**config.mk**
```make
export PLATFORM = ihp-sg13g2
export DESIGN_NAME = shift_sequencer
export DESIGN_NICKNAME = d
export VERILOG_FILES = /design/src/rtl/shift_sequencer_pkg.sv /design/src/rtl/shift_sequencer_shift_stage.sv /design/src/rtl/shift_sequencer.sv
export SDC_FILE = /design/constraint.sdc
export NUM_CORES = 1
export LEC_CHECK = 0
export ABC_CLOCK_PERIOD_IN_PS = 1700
export BUFFER_PORTS_ARGS = -buffer_cell sg13g2_buf_2
export CORE_ASPECT_RATIO = 0.8
export CORE_MARGIN = 20
export CORE_UTILIZATION = 35
export DETAILED_ROUTE_END_ITERATION = 8
export PLACE_DENSITY = 0.51
export SYNTH_ARGS = -nofsm -noshare
export SYNTH_HDL_FRONTEND = slang
export SYNTH_SLANG_ARGS = --single-unit
```
**constraint.sdc**
```tcl
create_clock -name clk -period 1.7 [get_ports clk]
set_input_delay 0.085 -clock clk [delete_from_list [all_inputs] [get_ports clk]]
set_output_delay 0.085 -clock clk [all_outputs]
set_load 0.01 [all_outputs]
```
**src/rtl/shift_sequencer_pkg.sv**
```systemverilog
// Shared definitions for the multi-cycle shift sequencer.
//   - WIDTH / CNT_W: data and shift-count widths (fixed at 16 / 4)
//   - OP_*: operation encodings
//   - state_e: sequencer FSM states
//   - first_set_stage(): maps a (masked) count to the first stage whose bit is set,
//     used only when SHIFT_SKIP_ZERO_EN is defined
package shift_sequencer_pkg;

  localparam int unsigned WIDTH = 16;
  localparam int unsigned CNT_W = 4;

  localparam logic [1:0] OP_ROL = 2'b00;
  localparam logic [1:0] OP_SLL = 2'b01;
  localparam logic [1:0] OP_SRA = 2'b10;
  localparam logic [1:0] OP_SRL = 2'b11;

  typedef enum logic [2:0] {
    StIdle,
    St8,
    St4,
    St2,
    St1,
    StDone
  } state_e;

  // Highest set bit of c selects the next stage; no bits set means go straight to StDone.
  function automatic state_e first_set_stage(input logic [CNT_W-1:0] c);
    if (c[3]) begin
      return St8;
    end else if (c[2]) begin
      return St4;
    end else if (c[1]) begin
      return St2;
    end else if (c[0]) begin
      return St1;
    end
    return StDone;
  endfunction

endpackage

```
**src/rtl/shift_sequencer_shift_stage.sv**
```systemverilog
// shift_stage: combinational single-stage shifter, reused by the sequencer every cycle.
// Ports:
//   data  - stage input operand
//   op    - OP_ROL / OP_SLL / OP_SRA / OP_SRL
//   amt   - stage amount (8, 4, 2 or 1; 0 passes data through)
//   res   - shifted result
module shift_stage
  import shift_sequencer_pkg::*;
(
  input  logic [WIDTH-1:0] data,
  input  logic [1:0]       op,
  input  logic [CNT_W-1:0] amt,
  output logic [WIDTH-1:0] res
);

  // Right-shift amount that completes a rotate; amt = 0 gives 16, which shifts out fully.
  logic [CNT_W:0] rot_back;
  assign rot_back = 5'd16 - {1'b0, amt};

  always_comb begin
    res = data;
    unique case (op)
      OP_ROL:  res = (data << amt) | (data >> rot_back);
      OP_SLL:  res = data << amt;
      OP_SRA:  res = $signed(data) >>> amt;
      OP_SRL:  res = data >> amt;
      default: res = data;
    endcase
  end

endmodule

```
**src/rtl/shift_sequencer.sv**
```systemverilog
// shift_sequencer: multi-cycle 16-bit shift/rotate controller. Applies one power-of-two
// stage (8, 4, 2, 1) per clock to an internal data register, then registers the result.
// Ports:
//   clk, rst - clock (rising edge) and synchronous active-high reset
//   start    - request, sampled only while idle
//   op       - 00 ROL, 01 SLL, 10 SRA, 11 SRL
//   cnt      - shift amount 0..15
//   in       - operand
//   busy     - operation in progress (not idle)
//   done     - one-cycle pulse, out valid
//   out      - result register, holds until the next completion
// Build option: define SHIFT_SKIP_ZERO_EN to skip stages whose count bit is zero
// (latency popcount(cnt)+1 instead of a fixed 5 cycles; results identical).
module shift_sequencer
  import shift_sequencer_pkg::*;
(
  input  logic             clk,
  input  logic             rst,
  input  logic             start,
  input  logic [1:0]       op,
  input  logic [CNT_W-1:0] cnt,
  input  logic [WIDTH-1:0] in,
  output logic             busy,
  output logic             done,
  output logic [WIDTH-1:0] out
);

  state_e           state_q, state_d;
  logic [1:0]       op_q, op_d;
  logic [CNT_W-1:0] cnt_q, cnt_d;
  logic [WIDTH-1:0] data_q, data_d;
  logic [WIDTH-1:0] out_q, out_d;

  logic [CNT_W-1:0] stage_amt;
  logic             stage_take;
  logic [WIDTH-1:0] stage_res;

  shift_stage u_stage (
    .data (data_q),
    .op   (op_q),
    .amt  (stage_amt),
    .res  (stage_res)
  );

  always_ff @(posedge clk) begin
    if (rst) begin
      state_q <= StIdle;
      op_q    <= 2'b00;
      cnt_q   <= '0;
      data_q  <= '0;
      out_q   <= '0;
    end else begin
      state_q <= state_d;
      op_q    <= op_d;
      cnt_q   <= cnt_d;
      data_q  <= data_d;
      out_q   <= out_d;
    end
  end

  always_comb begin
    state_d    = state_q;
    op_d       = op_q;
    cnt_d      = cnt_q;
    data_d     = data_q;
    out_d      = out_q;
    stage_amt  = '0;
    stage_take = 1'b0;

    unique case (state_q)
      StIdle: begin
        if (start) begin
          op_d   = op;
          cnt_d  = cnt;
          data_d = in;
`ifdef SHIFT_SKIP_ZERO_EN
          state_d = first_set_stage(cnt);
`else
          state_d = St8;
`endif
        end
      end
      St8: begin
        stage_amt  = 4'd8;
        stage_take = cnt_q[3];
`ifdef SHIFT_SKIP_ZERO_EN
        state_d = first_set_stage({1'b0, cnt_q[2:0]});
`else
        state_d = St4;
`endif
      end
      St4: begin
        stage_amt  = 4'd4;
        stage_take = cnt_q[2];
`ifdef SHIFT_SKIP_ZERO_EN
        state_d = first_set_stage({2'b00, cnt_q[1:0]});
`else
        state_d = St2;
`endif
      end
      St2: begin
        stage_amt  = 4'd2;
        stage_take = cnt_q[1];
`ifdef SHIFT_SKIP_ZERO_EN
        state_d = first_set_stage({3'b000, cnt_q[0]});
`else
        state_d = St1;
`endif
      end
      St1: begin
        stage_amt  = 4'd1;
        stage_take = cnt_q[0];
        state_d    = StDone;
      end
      StDone: begin
        state_d = StIdle;
      end
      default: begin
        state_d = StIdle;
      end
    endcase

    if (stage_take) begin
      data_d = stage_res;
    end

    // Capture the final value on entry to StDone; data_d already includes the last stage,
    // and in skip mode with cnt = 0 it is the freshly latched operand.
    if (state_d == StDone && state_q != StDone) begin
      out_d = data_d;
    end
  end

  assign busy = (state_q != StIdle);
  assign done = (state_q == StDone);
  assign out  = out_q;

endmodule

```
==> reports/results.tsv, run 1 <==
stage	metric	value	unit
die	die_h	166	um
setup_path	crit_required	1750	ps
sta	fin_setup_tns	0	ps
yosys	syn_area	6970	sq um
sta	fanout_violations	0	
global_route	grt_pass1_wl	31.8	mm
yosys	syn_avg_cell_area	12.7	sq um
die	io_pins	43	
hold_path	hold_end	cnt_q[1]	
die	tap_cells	0	
sta	maxSlewViolCount	0	
setup_path	crit_slowest_cell	dfrbpq_1	
drt	firstDrtPassIters	6	
setup_path	r2r-start	state_q[0]	
yosys	synth_cells	549	
die	core	19000	sq um
clock_tree	cts_tree	built	
power_and_ir_drop	power	3030	uW
finish	fillers	1246	
place	dp_hpwl	17.0	mm
drt	highest_layer	Metal5	
power_and_ir_drop	leakage	0.717	uW
clock_tree	clockRootBuffer	buf_8	
flow_run	maxCapViolations	0	
setup_path	cpMostUsedCell	buf_1	
setup_path	r2r_slack	120	ps
drt	drc	0	
clock_tree	cts_buffers	9	
finish	postLayoutCoreUtil	0.419	
drt	drt-total-wl	21.0	mm
yosys	ys_warn_count	1	
place	port_buffers	42	
die	die_w	198	um
clock_tree	cts_htree_levels	3	
yosys	yosysUniqueCellTypes	32	
setup_path	critical_path.top_delay_family	buffers and inverters	
finish	ff_latch_area	2010	sq um
drt	vias	4393	
sta	skew	7.07	ps
drt	wl_metal2	9.31	mm
global_route	grt_usage	0.0854	
finish	multi_input_area	4170	sq um
yosys	synth.ff_latch_count	41	
hold_path	hold_depth	3	
sta	fin_crit	1580	ps
setup_path	crit_path_start_kind	flop	
hold_path	holdCritPathClass	in -> reg	
sta	finalCritPeriodShare	0.928	
drt	wl_metal4	1.03	mm
sta	worstMarginPinSlew	291	ps
setup_path	crit_cells	8	
power_and_ir_drop	ir_drop	6880	uV
finish	nets	696	
power_and_ir_drop	p_per_area	380	nW/um^2
finish	layout-drive-gt1-share	0.117	
setup_path	reg2reg_depth	8	
clock_tree	cts_sinks	41	
sta	setup_violations	0	
die	initial_core_util	0.366	
global_route	antenna_found_initial	0	
setup_path	crit_buf_inv	2	
setup_path	end_kind	flop	
finish	layout_commonest_cell	o21ai_1	
setup_path	path_cells	buf_1, buf_1, or2_1, mux2_1, o21ai_1, nand3_1, a22oi_1, a21oi_1	
drt	drt_iter0_markers	311	
yosys	synth_ff_type	dfrbpq_1	
yosys	synth_top_area_frac	0.288	
status	status	finished clean	
drt	drt-vias-per-instance	6.50	
finish	final_cell_mix	o21ai_1, buf_1, a21oi_1, nand2_1, buf_2	
drt	routedWlPerCell	31.1	um
clock_tree	clk_pin_slew	30	ps
drt	metal3_length	10.6	mm
global_route	grt_pass1_vias	4490	
sta	max_freq	0.634	GHz
sta	slew_headroom	0.884	
yosys	yosysSeqAreaShare	0.288	
setup_path	crit_type	reg -> reg	
finish	area_delta_synth_final	14.6	%
place	gp_congestion	0.524	
setup_path	crit_path_max_fanout	8	
sta	finalHoldViolCount	0	
clock_tree	clk_latency	180	ps
global_route	grt_max_degree	9	
finish	diodes	0	
global_route	gr-total-overflow	0	
clock_tree	cts_setup_buffers	0	
drt	ant_nets	0	
setup_path	cp_slowest_stage_delay	290	ps
setup_path	cp.arrival	1630	ps
hold_path	worstHoldStart	cnt[1]	
clock_tree	cts_max_path_buffers	2	
setup_path	reg2reg_to	out[11]	
yosys	synth_area_leaders	dfrbpq_1, o21ai_1, a21oi_1	
yosys	synth_top_area_cell	dfrbpq_1	
die	dieArea	32900	sq um
die	rows	32	
sta	rsz0062_at_grt	no	
what timing repair did:
item	CTS	global route
setup endpoints to repair	0	1
hold buffers	0	0
resized for setup	0	1
logic make-up after synthesis:
logic type	count (synthesis)	synth area share
xor+xnor	1	0.00208
flops	41	0.288
mux	22	0.0573
compound gates	187	0.270
other cells	1	0.00104
buf+inv	82	0.113
simple gates	215	0.268
state kept, by name, summed over array words and instances (netlist names):
name	count
data_q	16
out	16
cnt_q	4
state_q	3
op_q	2
worst register-to-register path: stages, from the launching register on:
cell	delay, ps
dfrbpq_1	290
buf_1	210
buf_1	150
or2_1	160
mux2_1	190
o21ai_1	100
nand3_1	100
a22oi_1	140
a21oi_1	100
layout make-up:
class	count	area share
Multi-Input combinational cell	425	0.523
Inverter	21	0.0145
Clock inverter	7	0.00477
Tie cell	41	0.0373
Timing Repair Buffer	132	0.143
Sequential cell	41	0.252
Clock buffer	9	0.0266
power breakdown:
part	internal, uW	switching (uW)
Sequential	1400	87.8
Combinational	334	512
Clock	402	299
Total	2130	898
how the worst max path moves through the flow:
stage | endpoint | from
global placement | out[15] | state_q[0]
finish | out[11] | state_q[0]
global route | out[9] | state_q[0]
detailed placement | out[3] | state_q[0]
floorplan | out[15] | state_q[0]
CTS | out[3] | state_q[0]
stage by stage:
| stage | cell area (sq um) | setup slack [ps] | instances | hold WS, ps |
|---|---|---|---|---|
| 2_1_floorplan | 7260 | 515 | 589 | 191 |
| 3_3_place_gp | 7730 | 166 | 660 | 257 |
| 3_5_place_dp | 7730 | 145 | 660 | 266 |
| 4_1_cts | 7980 | 122 | 676 | 66.4 |
| 5_1_grt | 7980 | 20.7 | 676 | 70.4 |
| 6_report | 7980 | 123 | 676 | 81.3 |
cells in the mapped netlist, types with 20 or more instances:
cell type and instances:
o21ai_1 74, a21oi_1 60, nand2_1 56, dfrbpq_1 41, nor2_1 37, buf_1 28, a22oi_1 23, nand3_1 23
mux2_1 22, nand2b_1 21, a221oi_1 20, inv_1 20
routing by layer:
metal   GRT usage  vias up
Metal5          0        -
Metal4    0.00174        7
Metal3      0.156      155
Metal2      0.187     2064
Metal1          -     2167
(Power assumes the default switching activity.)
==> run 2, diff against run 1 <==
Settings changed: ABC_CLOCK_PERIOD_IN_PS 1700 to 1760, CTS_CLUSTER_SIZE from default to 7, MAX_ROUTING_LAYER from default to Metal4.
Clock period 1.7 ns to 1.76 ns, I/O delays scaled along.
==> reports/results.tsv, run 2 (same netlist as run 1, synthesis figures left out) <==
stage	metric	value	unit	change
clock_tree	clk_latency	180	ps	about the same
finish	nets	692		-0.57%
power_and_ir_drop	leakage	0.709	uW	-1.1%
setup_path	cp.arrival	1680	ps	+50 ps
finish	final_area	7910	sq um	-0.95%
sta	maxSlewViolCount	0		unchanged
clock_tree	cts_htree_levels	3		unchanged
sta	finalCritPeriodShare	0.926		-0.00148
clock_tree	cts_tree	built		
setup_path	startpoint	state_q[0]		
setup_path	path_cells	buf_2, buf_1, buf_1, or2_1, mux2_1, o21ai_1, nand3_1, a22oi_1, a21oi_1		
sta	fin_setup_tns	0	ps	unchanged
setup_path	end_kind	flop		
finish	final_cell_mix	o21ai_1, buf_1, a21oi_1, nand2_1, buf_2		
setup_path	crit_path_max_fanout	8		unchanged
hold_path	worstHoldStart	cnt[3]		
sta	holdWs	80.9	ps	-0.432 ps
place	port_buffers	42		unchanged
global_route	gr-total-overflow	0		unchanged
global_route	grt_pass1_wl	31.5	mm	-0.79%
die	core	19000	sq um	unchanged
sta	worstMarginPinSlew	464	ps	+173 ps
place	dp_cells	656		-0.61%
finish	area_delta_synth_final	13.5	%	
power_and_ir_drop	ir_drop	5450	uV	-21%
clock_tree	cts_hold_buf	0		unchanged
drt	drt-vias-per-instance	6.57		+1.0%
sta	fin_crit	1630	ps	+53.1 ps
clock_tree	clk_pin_slew	30	ps	about the same
finish	layout-drive-gt1-share	0.113		-0.00377
drt	vias	4412		+0.43%
die	die_h	166	um	unchanged
place	place_area	7640	sq um	-1.1%
setup_path	cp_slowest_stage_delay	270	ps	-20 ps
drt	routedWlPerCell	31.3	um	+0.74%
die	tap_cells	0		unchanged
die	dieArea	32900	sq um	unchanged
clock_tree	clockRootBuffer	buf_8		
finish	postLayoutCoreUtil	0.415		-0.00400
sta	finalHoldViolCount	0		unchanged
finish	diodes	0		unchanged
setup_path	critical_path.top_delay_family	buffers and inverters		
finish	fillers	1303		+4.6%
drt	drt_iter0_markers	215		-31%
die	die_w	198	um	unchanged
setup_path	crit_required	1810	ps	+60 ps
sta	skew	4.60	ps	-2.47 ps
clock_tree	cts_sinks	41		unchanged
die	rows	32		unchanged
global_route	grt_pass1_vias	4452		-0.85%
place	dp_hpwl	16.9	mm	-0.70%
setup_path	crit_type	reg -> reg		
sta	slew_headroom	0.815		-0.0689
drt	ant_nets	0		unchanged
setup_path	crit_buf_inv	3		+1
die	io_pins	43		unchanged
setup_path	crit_path_start_kind	flop		
power_and_ir_drop	p_per_area	369	nW/um^2	-2.9%
hold_path	holdCritPathClass	in -> reg		
setup_path	crit_slowest_cell	dfrbpq_1		
setup_path	cpMostUsedCell	buf_1		
flow_run	maxCapViolations	0		unchanged
setup_path	r2r-start	state_q[0]		
sta	rsz0062_at_grt	no		
finish	layout_commonest_cell	o21ai_1		
global_route	antenna_found_initial	0		unchanged
drt	drc	0		unchanged
drt	firstDrtPassIters	4		-2
clock_tree	cts_max_path_buffers	2		unchanged
global_route	grt_max_degree	9		unchanged
clock_tree	cts_buffers	9		unchanged
finish	finalNonFillerCells	672		-0.59%
status	status	finished clean		
sta	max_freq	0.613	GHz	-3.3%
place	gp_congestion	0.675		+29%
global_route	grt_usage	0.117		+0.0321
sta	fanout_violations	0		unchanged
die	initial_core_util	0.366		unchanged
sta	setup_violations	0		unchanged
drt	drt-total-wl	21.0	mm	+0.14%
-- run 2: cell types whose count changed in the layout (fill, tap and decap cells not counted) --
cell	delta
buf_8	-3
buf_2	-1
nor2_1	-1
nor2_2	+1
-- run 2: layer usage --
metal   vias to the layer above  wire length, um  track usage
Metal1                     2147                -            -
Metal5                        -                0            -
Metal4                        0             1120      0.00200
Metal3                      181            10500        0.153
Metal2                     2084             9420        0.187
-- run 2: worst paths after layout --
kind / endpoint / slack [ps] / cells past startpoint
max: out[11] / 130 / 9
max reg2reg: out[11] / 130 / 9
min reg2reg: out[4] / 280 / 2
min: cnt_q[3] / 80 / 3
-- run 2: stage by stage --
stage,total power (uW),worst slack [ps]
after floorplan,2000,575
after global placement,2240,121
after detailed placement,2230,121
after CTS,2910,106
after global routing,3050,2.89
final,2920,130
-- run 2: area by class of cell --
class | instances | area [sq um] | area share
Tie cell | 41 | 298 | 0.0376
Multi-Input combinational cell | 425 | 4170 | 0.528
Clock buffer | 9 | 212 | 0.0269
Clock inverter | 7 | 38.1 | 0.00482
Inverter | 21 | 116 | 0.0147
Sequential cell | 41 | 2010 | 0.254
Timing Repair Buffer | 128 | 1060 | 0.134
-- run 2: power breakdown --
group,internal [uW],total [uW],switching (uW)
clock,388,671,282
sequential,1350,1430,82.9
combinational,315,813,498
-- run 2: tightest hold or removal path: stages --
cell and delay [ps]:
buf_2 60, nand2_1 30, a21oi_1 50
-- run 2: repair_timing --
item,4_1_cts,5_1_grt
resized for setup,0,4
setup endpoints to repair,0,4
endpoints found under the hold margin,0,0
setup buffers,0,0
